===== src/rtl/stage_loader.sv =====
// Stage loader: reads NUM_DATABASE_INDEX words from the feature database,
// packs them into NUM_FIELDS-word records and hands each record downstream.
module stage_loader #(
  parameter int ADDR_WIDTH         = 10,
  parameter int DATA_WIDTH_16      = 16,
  parameter int NUM_DATABASE_INDEX = 10,
  parameter int NUM_FIELDS         = 5,
  parameter int FEAT_WIDTH         = 8
) (
  input  logic                                clk_fpga,
  input  logic                                reset_fpga,
  input  logic                                i_start,
  input  logic [DATA_WIDTH_16-1:0]            i_data,
  input  logic [ADDR_WIDTH-1:0]               i_address,
  input  logic                                i_end_count,
  output logic                                o_ren_database,
  output logic                                o_ren_database_index,
  output logic [NUM_FIELDS*DATA_WIDTH_16-1:0] o_feature,
  output logic                                o_feature_valid,
  input  logic                                i_feature_ready,
  output logic [FEAT_WIDTH-1:0]               o_feature_index,
  output logic                                o_busy,
  output logic                                o_done,
  output logic                                o_error
);

  localparam int WORD_CNT_W  = $clog2(NUM_DATABASE_INDEX + 1);
  localparam int FIELD_CNT_W = (NUM_FIELDS > 1) ? $clog2(NUM_FIELDS) : 1;

  localparam logic [WORD_CNT_W-1:0]  LAST_WORD  = WORD_CNT_W'(NUM_DATABASE_INDEX - 1);
  localparam logic [WORD_CNT_W-1:0]  ALL_WORDS  = WORD_CNT_W'(NUM_DATABASE_INDEX);
  localparam logic [FIELD_CNT_W-1:0] LAST_FIELD = FIELD_CNT_W'(NUM_FIELDS - 1);

  typedef enum logic [2:0] {
    IDLE,
    READ,
    CAPTURE,
    EMIT,
    DONE
  } state_t;

  state_t                  state;
  state_t                  state_nxt;
  logic [WORD_CNT_W-1:0]   word_cnt;
  logic [FIELD_CNT_W-1:0]  field_cnt;
  logic [ADDR_WIDTH-1:0]   word_addr;
  logic                    addr_mismatch;
  logic                    early_end;
  logic                    handshake;
  logic                    start_accept;

  assign word_addr     = ADDR_WIDTH'(word_cnt);
  assign addr_mismatch = (i_address != word_addr);
  assign early_end     = i_end_count && (word_cnt != LAST_WORD);
  assign handshake     = (state == EMIT) && i_feature_ready;
  assign start_accept  = (state == IDLE) && i_start;

  // Strobes are decoded from the registered state, so reset clears them at once.
  assign o_ren_database       = (state == READ);
  assign o_ren_database_index = (state == CAPTURE);
  assign o_feature_valid      = (state == EMIT);
  assign o_busy               = (state != IDLE);
  assign o_done               = (state == DONE);

  // NOTE: sequential state uses non-blocking (<=) so every flop samples pre-edge values.
  always_ff @(posedge clk_fpga or negedge reset_fpga) begin
    if (!reset_fpga) begin
      state <= IDLE;
    end else begin
      state <= state_nxt;
    end
  end

  // NOTE: state_nxt gets a default first so no path through the case infers a latch.
  always_comb begin
    state_nxt = state;
    case (state)
      IDLE:    if (i_start) state_nxt = READ;
      READ:    state_nxt = CAPTURE;
      CAPTURE: state_nxt = (field_cnt == LAST_FIELD) ? EMIT : READ;
      EMIT: begin
        if (i_feature_ready) begin
          state_nxt = (word_cnt == ALL_WORDS) ? DONE : READ;
        end
      end
      DONE:    state_nxt = IDLE;
      default: state_nxt = IDLE;
    endcase
  end

  // NOTE: o_feature is a small flop bank, not a RAM, so it takes the async reset.
  always_ff @(posedge clk_fpga or negedge reset_fpga) begin
    if (!reset_fpga) begin
      word_cnt        <= '0;
      field_cnt       <= '0;
      o_feature       <= '0;
      o_feature_index <= '0;
      o_error         <= 1'b0;
    end else begin
      if (start_accept) begin
        word_cnt        <= '0;
        field_cnt       <= '0;
        o_feature_index <= '0;
        o_error         <= 1'b0;
      end

      if (state == CAPTURE) begin
        for (int k = 0; k < NUM_FIELDS; k++) begin
          if (field_cnt == FIELD_CNT_W'(k)) begin
            o_feature[k*DATA_WIDTH_16 +: DATA_WIDTH_16] <= i_data;
          end
        end
        word_cnt  <= word_cnt + WORD_CNT_W'(1);
        field_cnt <= (field_cnt == LAST_FIELD) ? '0 : field_cnt + FIELD_CNT_W'(1);
        // A skewed or prematurely ending database is flagged but the load carries on.
        if (addr_mismatch || early_end) begin
          o_error <= 1'b1;
        end
      end

      if (handshake) begin
        o_feature_index <= o_feature_index + FEAT_WIDTH'(1);
      end
    end
  end

endmodule

===== config.mk =====
export PLATFORM = asap7
export DESIGN_NAME = stage_loader
export DESIGN_NICKNAME = d
export VERILOG_FILES = /design/src/rtl/stage_loader.sv
export SDC_FILE = /design/constraint.sdc
export NUM_CORES = 1
export LEC_CHECK = 0
export BUFFER_PORTS_ARGS = -buffer_cell BUFx2_ASAP7_75t_R
export CAP_MARGIN = 0
export CORE_MARGIN = 0.5
export CORE_UTILIZATION = 49
export CORNER = TC
export CTS_CLUSTER_DIAMETER = 40
export DETAILED_ROUTE_END_ITERATION = 6
export PLACE_DENSITY_LB_ADDON = 0.05
export SETUP_SLACK_MARGIN = 2.0
export SLEW_MARGIN = 20
export SYNTH_ARGS = -nofsm -noshare
export SYNTH_HDL_FRONTEND = slang
export SYNTH_SLANG_ARGS = --single-unit

===== constraint.sdc =====
# times in ps, capacitances in fF
create_clock -name clk_fpga -period 223 [get_ports clk_fpga]
set_input_delay 33.45 -clock clk_fpga [delete_from_list [all_inputs] [get_ports clk_fpga]]
set_output_delay 33.45 -clock clk_fpga [all_outputs]
set_load 1 [all_outputs]

Word-level counts from Yosys, hierarchy flattened
Cells that the tools add are included.

storage, ports and cells
  flip-flop bits (word level) = 99
  logic and storage cells = 56

cells by class
  add/subtract/negate cells = 3
  eq/ne operators = 13
  multiplexer cells = 15
  reduce and logical (&&, ||, !) cells = 15

operators by type and width
  operator                                                                number
  3-bit 2-to-1 mux                                                        6
  8-bit 2-to-1 mux                                                        2
  3-bit by 2-bit equality test with 1-bit output (second input constant)  4
  3-bit case mux with 4 select lines                                      1
  2-bit AND reduction                                                     6
  10-bit by 4-bit != test with 1-bit output                               1
  8-bit by 1-bit adder with 8-bit output (second input constant)          1
  4-bit 2-to-1 mux                                                        2
  3-bit by 1-bit equality test with 1-bit output (second input constant)  2
  3-bit equality test (second input constant)                             2
  3-bit logical NOT                                                       2
  4-bit by 1-bit adder with 4-bit output (second input constant)          1
  4-bit equality test (second input constant)                             1
  4-bit != test (second input constant)                                   1
  2-bit nonzero test                                                      2
  3-bit by 1-bit adder with 3-bit output (second input constant)          1
  1-bit logical AND                                                       3
  1-bit 2-to-1 mux                                                        3
  3-bit nonzero test                                                      1
  2-bit 2-to-1 mux                                                        1
  2-bit by 1-bit != test with 1-bit output (second input constant)        1
  2-bit != test (second input constant)                                   1
  1-bit logical OR                                                        1

Logic depth before layout (Yosys ltp)
Gate-level depths: netlist of the first run.

  depth after elaboration = 5
  depth in mapped cells = 7

Least setup slack after synthesis of the first run
OpenSTA, ideal clock, no wires.

  path kind = flip-flop to flip-flop
  start point = register o_feature_index[3]
  end point = register o_feature_index[6]
  library setup time = 8.5 ps
  arrival = 249.3 ps
  path slack = -34.7 ps
  stages on the path, launching flop included = 5
  buffers on the path = 0
  period minus slack after synthesis = 257.7 ps
  cell sequence = DFFASRHQNx1 -> OR5x1 -> OR5x2 -> OA211x2 -> AO21x2

on the way
  cells in the longest elaborated chain, start to end = 2

RTL lines
  item                                    line  text
  start, declared                         21    output logic [FEAT_WIDTH-1:0] o_feature_index,
  start signal, assigned                  122   o_feature_index <= o_feature_index + FEAT_WIDTH'(1);
  8-bit by 1-bit adder with 8-bit output  122
  8-bit 2-to-1 mux                        121   if (handshake) begin

Every way passes these cells.
A chain may end at the register's enable or synchronous reset.

Worst setup path in the final report of the first run
  start point = register state[2]
  end point = register o_feature[74]

on the way
  cells in the longest elaborated chain, start to end = 2

RTL lines
  item                                            line  text
  start, declared                                 42    state_t state;
  start signal, assigned                          70    state <= state_nxt;
  3-bit by 2-bit equality test with 1-bit output  107   if (state == CAPTURE) begin
  2-bit AND reduction (no line)                   n/a
  end signal, assigned by index                   110   o_feature[k*DATA_WIDTH_16 +: DATA_WIDTH_16] <= i_data;
  end, declared                                   18    output logic [NUM_FIELDS*DATA_WIDTH_16-1:0] o_feature,

Every way passes these cells.

==> results of run 1 <==
how the worst max path moves through the flow:
stage,depth (start not counted),slack [ps],end,start
finish,6,-44,o_feature[74],state[2]
global route,6,-50,o_feature[74],state[2]
CTS,5,-41,o_feature_valid,state[1]
detailed placement,5,-29,o_feature_index[2],state[0]
global placement,6,-23,o_feature_index[5],state[0]
floorplan,4,-33,o_feature_index[6],o_feature_index[0]
per-layer routing:
| layer | track usage [%] | vias up |
|---|---|---|
| M2 | 28.97 | 3010 |
| M3 | 23.17 | 369 |
| M4 | 2.693 | 81 |
| M6 | 0 | 0 |
| M7 | 0 | - |
| M5 | 4.143 | 0 |
| M1 | - | 1994 |
per-stage QoR:
step                      setup slack, ps  hold slack [ps]  area (µm²)  TNS [ps]  power, µW
after floorplan                    -32.83            12.29       73.03     -1374       2156
after global placement             -23.00            40.79       85.79     -1092       2536
after detailed placement           -28.72            40.52       85.79     -1262       2555
after CTS                          -40.89           0.6784       94.57     -2543       3087
after global routing               -49.59            2.874       98.31     -3550       3373
final                              -44.20            5.864       98.31     -3011       3257
cell type report:
cell class              instances  area (µm²)  area share, %
flip-flops and latches         99       37.53          38.17
multi-input cells             240       27.67          28.15
repair buffers                231       19.77          20.11
inverters                     105       4.811          4.894
tie cells                      99       4.330          4.405
well taps                      86       2.508          2.551
clock buffers                  13       1.443          1.468
clock inverters                 3      0.2479         0.2521
worst max-delay path, cell delays in order (launching register included):
cell,delay [ps]
DFFASRHQNx1_ASAP7_75t_R,64
BUFx3_ASAP7_75t_R,27
NAND2x2_ASAP7_75t_R,14
OR5x2_ASAP7_75t_R,73
BUFx6f_ASAP7_75t_R,33
NAND2x2_ASAP7_75t_R,13
OA21x2_ASAP7_75t_R,23
timing repair:
item	in CTS	in global routing
endpoints found under the hold margin	100	10
pin swaps	22	14
gates cloned	16	1
endpoints found under the setup margin	103	106
hold buffers	20	1
setup buffers	23	10
resized for setup	70	61
synth_stat cells (2+ instances only):
| master | count | area share (%) |
|---|---|---|
| AO32x1_ASAP7_75t_R | 2 | 0.34 |
| OA21x2_ASAP7_75t_R | 83 | 12 |
| BUFx2_ASAP7_75t_R | 13 | 1.4 |
| DFFASRHQNx1_ASAP7_75t_R | 99 | 55 |
| AO21x1_ASAP7_75t_R | 11 | 1.4 |
| OAI22x1_ASAP7_75t_R | 2 | 0.43 |
| BUFx4f_ASAP7_75t_R | 4 | 0.69 |
| AO21x2_ASAP7_75t_R | 2 | 0.30 |
| OR3x1_ASAP7_75t_R | 6 | 0.77 |
| OR2x2_ASAP7_75t_R | 2 | 0.26 |
| NOR2x1_ASAP7_75t_R | 3 | 0.39 |
| OAI21x1_ASAP7_75t_R | 3 | 0.51 |
| OA211x2_ASAP7_75t_R | 3 | 0.51 |
| XNOR2x2_ASAP7_75t_R | 5 | 1.2 |
| AND3x1_ASAP7_75t_R | 6 | 0.77 |
| BUFx3_ASAP7_75t_R | 8 | 1.0 |
| INVx1_ASAP7_75t_R | 105 | 6.7 |
| OA31x2_ASAP7_75t_R | 2 | 0.64 |
| AND2x2_ASAP7_75t_R | 3 | 0.39 |
| OR5x1_ASAP7_75t_R | 8 | 1.4 |
| OR4x1_ASAP7_75t_R | 4 | 0.60 |
| NAND2x1_ASAP7_75t_R | 85 | 11 |
| AND4x1_ASAP7_75t_R | 2 | 0.30 |
cell families after synthesis:
| group | after synthesis | synth area share (%) |
|---|---|---|
| other | 1 | 0.06424 |
| DFF | 99 | 55.12 |
| AOI/OAI and AO/OA | 110 | 17.07 |
| xor gates and xnor gates | 5 | 1.178 |
| buffers and inverters | 131 | 10.06 |
| and+or+nand+nor | 123 | 16.51 |
where the power goes:
part | switching (µW) | internal (µW)
sequential | 250 | 905
clock | 171 | 121
combinational | 776 | 1030
total | 1200 | 2060
state kept, by name, indices dropped and copies added (netlist names):
| name | flops |
|---|---|
| o_feature | 80 |
| o_feature_index | 8 |
| word_cnt | 4 |
| field_cnt | 3 |
| state | 3 |
| o_error | 1 |
==> results summary, run 1 <==
The count of buffers added on input and output ports is ~120. The diode insertion count for antenna repair is 0. The worst clock skew came out at between 4 and 5 ps. TritonCTS built the clock tree. The half-perimeter wire length after detailed placement is about 970 µm. The routed design uses 158 µm of M4 wire. The floorplan step defined a die boundary enclosing 163.5 µm². The tree is rooted in a BUFx4_ASAP7_75t_R.

The endpoint identified for the worst register-to-register timing path is o_feature[74]. The number of hold violations in the final report came out at 0. The starting density of the core is between 50% and 60%.

The largest net degree at the start of global routing is 31. The number of ports placed on the die boundary came out at roughly 130. The count of final max-slew check failures came out at 0. The count of nets after finishing is 816.

The path class of the tightest hold or removal check is in -> reg. Once layout is complete, the utilization of the core stands at 72.26%. Clock tree synthesis found a total of between 90 and 100 sinks. The first global-routing pass estimated 2474 µm of wire. Clock-pin slew was measured on the worst setup and hold paths at 28 ps. For the worst setup path, the data required time is 272 ps.

The number of cells on the worst reg-to-reg path came out at 6. The critical path is of the reg -> reg type. The synthesized area per cell is 0.1452 µm². The detailed router placed 5,454 vias in this run.

The number of setup violations in the final report is 99. The maximum vdd ir drop came out at 12.33 mV. After detailed routing, the number of remaining DRC violations is 0. The final reports fail on negative setup slack. Leaving out fill and tap cells, the most frequent cell in the layout is BUFx2_ASAP7_75t_R. The final worst setup slack is -44.20 ps.

After synthesis the netlist holds a flip-flop and latch count of 99. In the layout the commonest cells are 140 x BUFx2_ASAP7_75t_R, 99 x DFFASRHQNx1_ASAP7_75t_R, 99 x TIEHIx1_ASAP7_75t_R. The clock network latency to the later pin of the worst-skew pair is 67 ps. The primary flip-flop cell chosen by synthesis mapping is DFFASRHQNx1_ASAP7_75t_R.

The number of routed nets with antenna violations is 0. The congestion estimate from routability-driven global placement came to 0.5376. The detailed-route wire length per cell is 1.788 µm.

Global routing consumed, over all layers together, approximately an eighth of the routing resources. The endpoint of the worst hold-timing path is o_error. The post-route non-filler standard cell count came out at 876. The count of maximum capacitance violations came out at 0. The startpoint identified for the worst register-to-register timing path is state[2]. The relative area change from synthesis to final layout is 44.39%. The number of buffers created by CTS came out at 9. Summed over all cells, the static leakage comes to ~0.077 µW. The number of buffers between clock root and the deepest sink came out at 2. The netlist area before placement came out at 68.09 µm². The biggest fanout along the worst timing path came out at 6. For this run, the detailed router's first-pass iteration total came to 2. The critical path startpoint category is a flop. The filler cell count in the final layout came out at 735.

The worst-margin pin slew is 88.90 ps. The M2 wire length is between 500 and 600 µm. The number of cells in the design after placement is 791. The final wirelength is 1566 µm.

The share of the cycle needed by the critical path after routing came out at 119.8%. The final global-route overflow total came out at 0. The fmax is roughly 3700 MHz. Of all flip-flops after synthesis, the portion carrying an async set or reset was 100.0%. Detailed routing placed a total of about 780 µm of wire on M3.

The flow ran to the end, but the final reports show violations. The floorplan core area came out at roughly 140 µm². The count of different cell masters after synthesis came out at 31. From bottom edge to top edge, the die measures 12.79 µm. The via density per instance came out at 6.226. The uppermost layer routed is M5. The total power divided by cell area is between 30,000 and 40,000 nW/µm². Setup repair after global routing could not meet its margin everywhere.

The sequential-to-total area share from yosys stat is 55.12%. The via count of the first global-routing pass came out at about 5,000. The arrival time at the worst endpoint came out at 316 ps.

The flop-to-flop setup slack came out at -44 ps. The final critical path time including I/O delays and setup came out at approximately 270 ps. The first-iteration detailed-routing DRC count is 165.

The launch point of the worst hold path is i_end_count. The worst slew margin relative to its limit is 72.22%. The category of the worst setup path capture point is a flop. The fraction of final layout cells sized beyond drive strength 1 is approximately 54%. The gate count of the mapped netlist is between 400 and 500. The chip width came out at about 13 µm.

Row generation in the floorplan step produced 43 rows. The Yosys warning count came out at 1. The worst hold path was traced through 4 stages.

The H-tree depth is 3.
(Power assumes the default switching activity.)
==> inputs of run 2 (changes only) <==
--- a/config.mk
+++ b/config.mk
@@ -13,6 +13,7 @@
 export CTS_CLUSTER_DIAMETER = 40
 export DETAILED_ROUTE_END_ITERATION = 6
 export PLACE_DENSITY_LB_ADDON = 0.05
+export RECOVER_POWER = 25
 export SETUP_SLACK_MARGIN = 2.0
 export SLEW_MARGIN = 20
 export SYNTH_ARGS = -nofsm -noshare
==> run 2 against run 1 <==
Compared with the run above: the flow still finishes with violations (negative setup slack); design area decreased by 0.10%; register-to-register slack about the same; worst hold slack about the same; cell count unchanged; sequential share of layout area about the same; largest cell class unchanged; largest power group unchanged; critical path depth unchanged; clock-buffer cell count unchanged; clock power about the same; sequential power about the same; critical path type unchanged; worst setup slack about the same.
==> results summary, run 2 (same netlist as run 1, synthesis figures left out) <==
The flow ran to the end, but the final reports show violations. The number of cells on the worst hold path is 4 (unchanged). The final worst setup slack came out at -44.20 ps (-0.0005000 ps).

The count of maximum capacitance violations is 0 (unchanged). The floorplan core area came to 136.0 µm² (unchanged). The number of remaining DRC errors is 0 (unchanged). The final reports fail on negative setup slack. The setup TNS was -3012 ps (-0.3900 ps). The number of setup violations in the final report is 99 (unchanged). The number of routed nets with antenna violations came out at 0 (unchanged).

The quantity of I/O buffers inserted on ports is 124 (unchanged). The library cell used most frequently in the layout, excluding fill and tap cells, is BUFx2_ASAP7_75t_R. The number of hold violations in the final report was 0 (unchanged). The required time at the worst-slack endpoint came out at 272 ps (about the same). The chip width is 12.79 µm (unchanged). The H-tree depth is 3 (unchanged). The flip-flop count of the largest register, all copies and words added is 80 (unchanged). The reg-to-reg critical path startpoint is state[2]. The final wirelength is 1566 µm (unchanged). The worst register-to-register path ends at o_feature[74]. The number of ports placed on the die boundary came out at 125 (unchanged). The first-iteration detailed-routing DRC count came out at 165 (unchanged). The iteration count of the initial detailed-routing pass is 2 (unchanged).

In this run the most critical hold path is launched from i_end_count. The diode insertion count for antenna repair is 0 (unchanged). Setup repair after global routing could not meet its margin everywhere. The number of cells on the worst reg-to-reg path came to 6 (unchanged). The weighted congestion reported at the end of routability-driven placement is 0.5376 (unchanged). The register with the highest flop count is o_feature. The count of final max-slew check failures came out at 0 (unchanged). The final critical path time including I/O delays and setup came out at 267.2 ps (+0.0005000 ps).

The via count was 5,454 (unchanged). STA classifies the critical path startpoint as a flop. TritonCTS built the clock tree. The clock edge transition at the registers on the reported setup and hold paths was 28 ps (about the same). The final-layout worst hold slack is 5.859 ps (-0.004460 ps). The worst-margin pin slew is 107.0 ps (+18.13 ps).

The count of clock tree sinks is 99 (unchanged). The via count of the first global-routing pass is 4,955 (unchanged). The utilization of the core after routing came out at 72.19% (-0.075 points). The number of buffers created by CTS is 9 (unchanged). The final global-route overflow total came out at 0 (unchanged). The flop-to-flop setup slack came to -44 ps (about the same). The leakage power of the design is 0.07647 µW (-0.27%). The fmax came out at 3743 MHz (unchanged). The fraction of final layout cells sized beyond drive strength 1 is 54.43% (unchanged).

The total power divided by cell area came out at 33,160 nW/µm² (about the same). The starting density of the core came out at 50.05% (unchanged). The detailed-route wire length per cell is 1.788 µm (unchanged). The worst setup path is captured at a flop. The largest net degree at the start of global routing came out at 31 (unchanged). The die height came out at 12.79 µm (unchanged).

The number of buffers between clock root and the deepest sink came out at 2 (unchanged). The arrival time at the worst endpoint came out at 316 ps (about the same). Leaving out fill and tap cells, the most frequent cells in the layout are 143 x BUFx2_ASAP7_75t_R, 99 x DFFASRHQNx1_ASAP7_75t_R, 99 x TIEHIx1_ASAP7_75t_R. The total global-route track usage came out at 11.93% (unchanged). The half-perimeter wire length after detailed placement was 967.4 µm (unchanged). The largest registers in the layout are o_feature (80), o_feature_index (8), word_cnt (4). The critical path is of the reg -> reg type. The root buffer selected by CTS is BUFx4_ASAP7_75t_R. The via density per instance is 6.226 (unchanged). The share of the cycle needed by the critical path after routing is 119.8% (about the same). The biggest fanout along the worst timing path is 6 (unchanged). The worst clock skew is 4.907 ps (+0.0003600 ps).

The standard-cell row count was 43 (unchanged). The kind of path behind the tightest hold check is in -> reg. For hold timing, the worst endpoint is o_error.

The worst slew margin relative to its limit is 66.55% (-5.7 points). The wire length of the first global-routing pass came to 2474 µm (unchanged). The maximum vdd ir drop came out at 12.33 mV (unchanged). The count of nets after finishing was 816 (unchanged). The relative area change from synthesis to final layout came out at 44.24%. The clock network latency to the later pin of the worst-skew pair came out at 67 ps (about the same). The full die area is 163.5 µm² (unchanged).
-- run 2: changes by cell type in the layout (fill, tap and decap cells not counted) --
cell                before  now
BUFx2_ASAP7_75t_R      140  143
BUFx3_ASAP7_75t_R       66   64
BUFx6f_ASAP7_75t_R      27   26
-- run 2: per-stage QoR --
| step | setup slack (ps) | instances | area, µm² | power [µW] |
|---|---|---|---|---|
| finish | -44.20 | 876 | 98.21 | 3256 |
| global route | -49.59 | 876 | 98.21 | 3372 |
| CTS | -40.89 | 866 | 94.57 | 3087 |
| detailed placement | -28.72 | 791 | 85.79 | 2555 |
| global placement | -23.00 | 791 | 85.79 | 2536 |
| floorplan | -32.83 | 567 | 73.03 | 2156 |
-- run 2: final cells by class --
class                   count  area (µm²)
fillers                   738       37.84
flip-flops and latches     99       37.53
multi-input cells         240       27.67
repair buffers            231       19.67
inverters                 105       4.811
tie cells                  99       4.330
well taps                  86       2.508
clock buffers              13       1.443
clock inverters             3      0.2479
-- run 2: per-layer routing --
| layer | GRT usage (%) | up-vias | wire length [µm] |
|---|---|---|---|
| M1 | - | 1994 | - |
| M5 | 4.143 | 0 | 56 |
| M2 | 28.97 | 3006 | 576 |
| M6 | 0 | 0 | 0 |
| M4 | 2.693 | 81 | 157 |
| M7 | 0 | - | 0 |
| M3 | 23.17 | 373 | 776 |
-- run 2: worst max path at each step --
stage | startpoint | to | slack (ps) | cells after the start
after floorplan | o_feature_index[0] | o_feature_index[6] | -33 | 4
after CTS | state[1] | o_feature_valid | -41 | 5
after global placement | state[0] | o_feature_index[5] | -23 | 6
final | state[2] | o_feature[74] | -44 | 6
after global routing | state[2] | o_feature[74] | -50 | 6
after detailed placement | state[0] | o_feature_index[2] | -29 | 5
-- run 2: critical path, stage by stage (launching register included) --
cell and delay, ps:
DFFASRHQNx1_ASAP7_75t_R 64, BUFx3_ASAP7_75t_R 27, NAND2x2_ASAP7_75t_R 14, OR5x2_ASAP7_75t_R 73
BUFx6f_ASAP7_75t_R 33, NAND2x2_ASAP7_75t_R 13, OA21x2_ASAP7_75t_R 23
-- run 2: repair_timing --
| item | CTS | global route |
|---|---|---|
| pin swaps | 22 | 14 |
| gates cloned | 16 | 1 |
| setup buffers | 23 | 10 |
| endpoints found under the setup margin | 103 | 106 |
| hold endpoints to repair | 100 | 10 |
| hold buffers | 20 | 1 |
| resized for setup | 70 | 61 |
-- run 2: power breakdown --
group	internal (µW)	switching, µW	total [µW]
clock network	121	171	293
registers	905	250	1160
logic	1030	776	1810
==> inputs of run 3 (changes only) <==
--- a/config.mk
+++ b/config.mk
@@ -8,7 +8,7 @@
 export BUFFER_PORTS_ARGS = -buffer_cell BUFx2_ASAP7_75t_R
 export CAP_MARGIN = 0
 export CORE_MARGIN = 0.5
-export CORE_UTILIZATION = 49
+export CORE_UTILIZATION = 30
 export CORNER = TC
 export CTS_CLUSTER_DIAMETER = 40
 export DETAILED_ROUTE_END_ITERATION = 6
==> run 3 against run 2 <==
Compared with the run above: the flow finishes with violations (max-slew violations, negative setup slack); worst setup slack worse by 1.4 ps; via count down 2.7%; worst hold slack gained 0.71 ps; sequential share of layout area up 1.0 points; utilization fell by 29 points; total power decreased by 3.9%; register-to-register slack barely moved; sequential power shrank 5%; die area grew 58%; critical path type is now reg -> out; largest cell class unchanged.
==> results summary, run 3 (same netlist as run 1, synthesis figures left out) <==
The run finished, with violations left. The final reports fail on max-slew violations, negative setup slack. In the layout the commonest cells are 141 x BUFx2_ASAP7_75t_R, 99 x DFFASRHQNx1_ASAP7_75t_R, 99 x TIEHIx1_ASAP7_75t_R.

The library cell used most frequently in the layout, excluding fill and tap cells, is BUFx2_ASAP7_75t_R. The class of the most critical setup path is reg -> out. The relative contribution of sequential cells to total power came out at 35.2% (-0.3 points). The worst clock skew came out at 4.384 ps (-0.5229 ps). Setup repair after global routing could not meet its margin everywhere.

The number of remaining DRC errors came out at 0 (unchanged). The via count of the first global-routing pass was 5,006 (+1.0%). The wire length of the first global-routing pass was 2529 µm (+2.2%). The internal power contribution came out at 2025 µW (-1.6%). In this run the worst hold path is classified as in -> reg. The number of cells on the worst reg-to-reg path is 6 (unchanged). The standard-cell row count is 55 (+28%).

Traced cell by cell, the critical path runs through BUFx6f -> BUFx6f -> AND3x1 -> INVx1 -> BUFx3. The portion of total power attributed to the clock network is 10.2% (+1.2 points). The via count is 5,306 (-2.7%).

The relative area change from synthesis to final layout is 40.58%. The chip width is 16.07 µm (+26%). STA classifies the critical path endpoint as an output pin. The total placed instance area came out at 85.93 µm² (+0.17%). The number of setup violations in the final report is 103 (+4.0%). The worst-case setup slack after placement came to -43.66 ps (-14.94 ps). The diode insertion count for antenna repair is 0 (unchanged).

The total global-route track usage came out at 7.680% (-4.2 points). The count of nets after finishing came out at 807 (-1.1%). The worst setup path is launched from a flop. Ranked by flip-flop count, first place goes to o_feature. The half-perimeter wire length after detailed placement is 1043 µm (+7.8%). The leakage power of the design came out at 0.07485 µW (-2.1%). The number of hold violations in the final report is 0 (unchanged). The final critical path time including I/O delays and setup came out at 268.6 ps (+1.355 ps).

The largest registers in the layout are o_feature (80), o_feature_index (8), word_cnt (4). The clock network latency to the later pin of the worst-skew pair came out at 66 ps (about the same). The floorplan core area came to 222.9 µm² (+64%). The cell family contributing the most delay on the critical path is flip-flops.

The fraction of final layout cells sized beyond drive strength 1 is 46.86% (-7.6 points). The number of routed nets with antenna violations is 0 (unchanged). The H-tree depth is 3 (unchanged).

The filler cell count in the final layout came out at 1,201 (+63%). The count of clock tree sinks is 99 (unchanged). The weighted congestion reported at the end of routability-driven placement came to 0.5392 (+0.30%). The number of buffers created by CTS came to 9 (unchanged). The required time at the worst-slack endpoint is 190 ps (-83 ps). The clock edge transition at the registers on the reported setup and hold paths is 29 ps (about the same). The first-iteration detailed-routing DRC count is 102 (-38%). The detailed-route wire length per cell came out at 1.921 µm (+7.5%). The largest net degree at the start of global routing came out at 68 (+120%). The finished layout cell area is 95.72 µm² (-2.5%). The iteration count of the initial detailed-routing pass is 3 (+1). The fmax came out at 3724 MHz (-0.50%). The number of cells on the worst hold path was 4 (unchanged). The slowest stage of the critical path belongs to the cell DFFASRHQNx1_ASAP7_75t_R. The maximum vdd ir drop was 6.782 mV (-45%). The largest stage delay on the critical path is 75 ps (+2 ps). The count of final max-slew check failures is 55 (+55). The full die area is 258.1 µm² (+58%). The number of buffers between clock root and the deepest sink came out at 2 (unchanged).

The fraction of power spent switching nets came to 35.28% (-1.5 points). The number of ports placed on the die boundary came out at 125 (unchanged). The count of maximum capacitance violations is 0 (unchanged).

The final wirelength came out at 1712 µm (+9.3%). The via density per instance is 5.955 (-4.4%). The final worst setup slack is -45.56 ps (-1.355 ps). The starting density of the core came out at 30.54% (-20 points). The switching power summed over all nets came out at 1104 µW (-7.8%). The root buffer selected by CTS is BUFx4_ASAP7_75t_R. The arrival time at the worst endpoint came out at 235 ps (-81 ps).

The worst slew margin relative to its limit is -5.725% (-72 points). TritonCTS built the clock tree. The combinational cell fraction of total power is 54.6% (-0.9 points).

The die height was 16.07 µm (+26%). The final global-route overflow total is 0 (unchanged). The flip-flop count of the largest register, all copies and words added came out at 80 (unchanged). The worst-margin pin slew is 338.3 ps (+231.3 ps). The quantity of I/O buffers inserted on ports is 124 (unchanged). The share of the cycle needed by the critical path after routing is 120.4% (+0.61 points).

The buffer and inverter count on the worst path was 4 (+2). The number of cells on the critical path is 5 (-1). The biggest fanout along the worst timing path was 3 (-3). The cell type with the highest occurrence count on the critical path is BUFx6f_ASAP7_75t_R. The total power divided by cell area came to 32,690 nW/µm² (-1.4%).
-- run 3: worst min-delay path, stage by stage --
cell and delay (ps):
BUFx2_ASAP7_75t_R 15, BUFx2_ASAP7_75t_R 17, AOI211x1_ASAP7_75t_R 15, OAI22x1_ASAP7_75t_R 9
-- run 3: power groups by stage --
stage	combinational [µW]	clock, µW	sequential [µW]
after floorplan	1050	0	1100
after global placement	1430	0	1120
after detailed placement	1440	0	1120
after CTS	1600	326	1100
after global routing	1790	342	1120
final	1710	319	1100
-- run 3: area by class of cell --
cell class,instances,area (µm²),area share [%]
Clock buffer,14,1.648,1.721
Clock inverter,2,0.1895,0.1980
Inverter,105,4.826,5.042
Multi-Input combinational cell,238,24.25,25.33
Sequential cell,99,37.53,39.21
Tap cell,110,3.208,3.351
Tie cell,99,4.330,4.524
Timing Repair Buffer,224,19.74,20.62
-- run 3: worst paths after layout --
check                                 start             to  slack [ps]
worst min-delay path            i_end_count        o_error           7
worst max-delay path               state[2]         o_busy         -46
worst min register to register      o_error        o_error          56
max in group asynchronous        reset_fpga       state[2]          77
worst max register to register     state[2]  o_feature[75]         -44
min in group asynchronous        reset_fpga  o_feature[33]          33
-- run 3: metrics by stage --
step | total power [µW] | util [%] | TNS [ps] | hold WS (ps) | cells
5_1_grt | 3255 | 42.94 | -4443 | 3.110 | 891
2_1_floorplan | 2156 | - | -1374 | 12.29 | 567
3_5_place_dp | 2561 | 38.55 | -1468 | 57.02 | 808
6_report | 3129 | 42.94 | -3769 | 6.569 | 891
3_3_place_gp | 2554 | 38.55 | -1305 | 57.68 | 808
4_1_cts | 3021 | 41.65 | -3078 | 4.621 | 873
-- run 3: repair_timing --
item	4_1_cts	5_1_grt
cloned	5	7
endpoints found under the hold margin	181	1
gates resized for setup	34	44
pin swaps	14	11
endpoints found under the setup margin	100	105
hold buffers	19	1
setup buffers	25	13
-- run 3: layer usage --
metal / global-route usage, % / routed length (µm) / vias up
M4: 1.855 / 95 / 79
M2: 18.08 / 727 / 3010
M6: 0 / 0 / 0
M1: - / - / 1972
M7: 0 / 0 / -
M5: 2.483 / 52 / 0
M3: 15.25 / 837 / 245
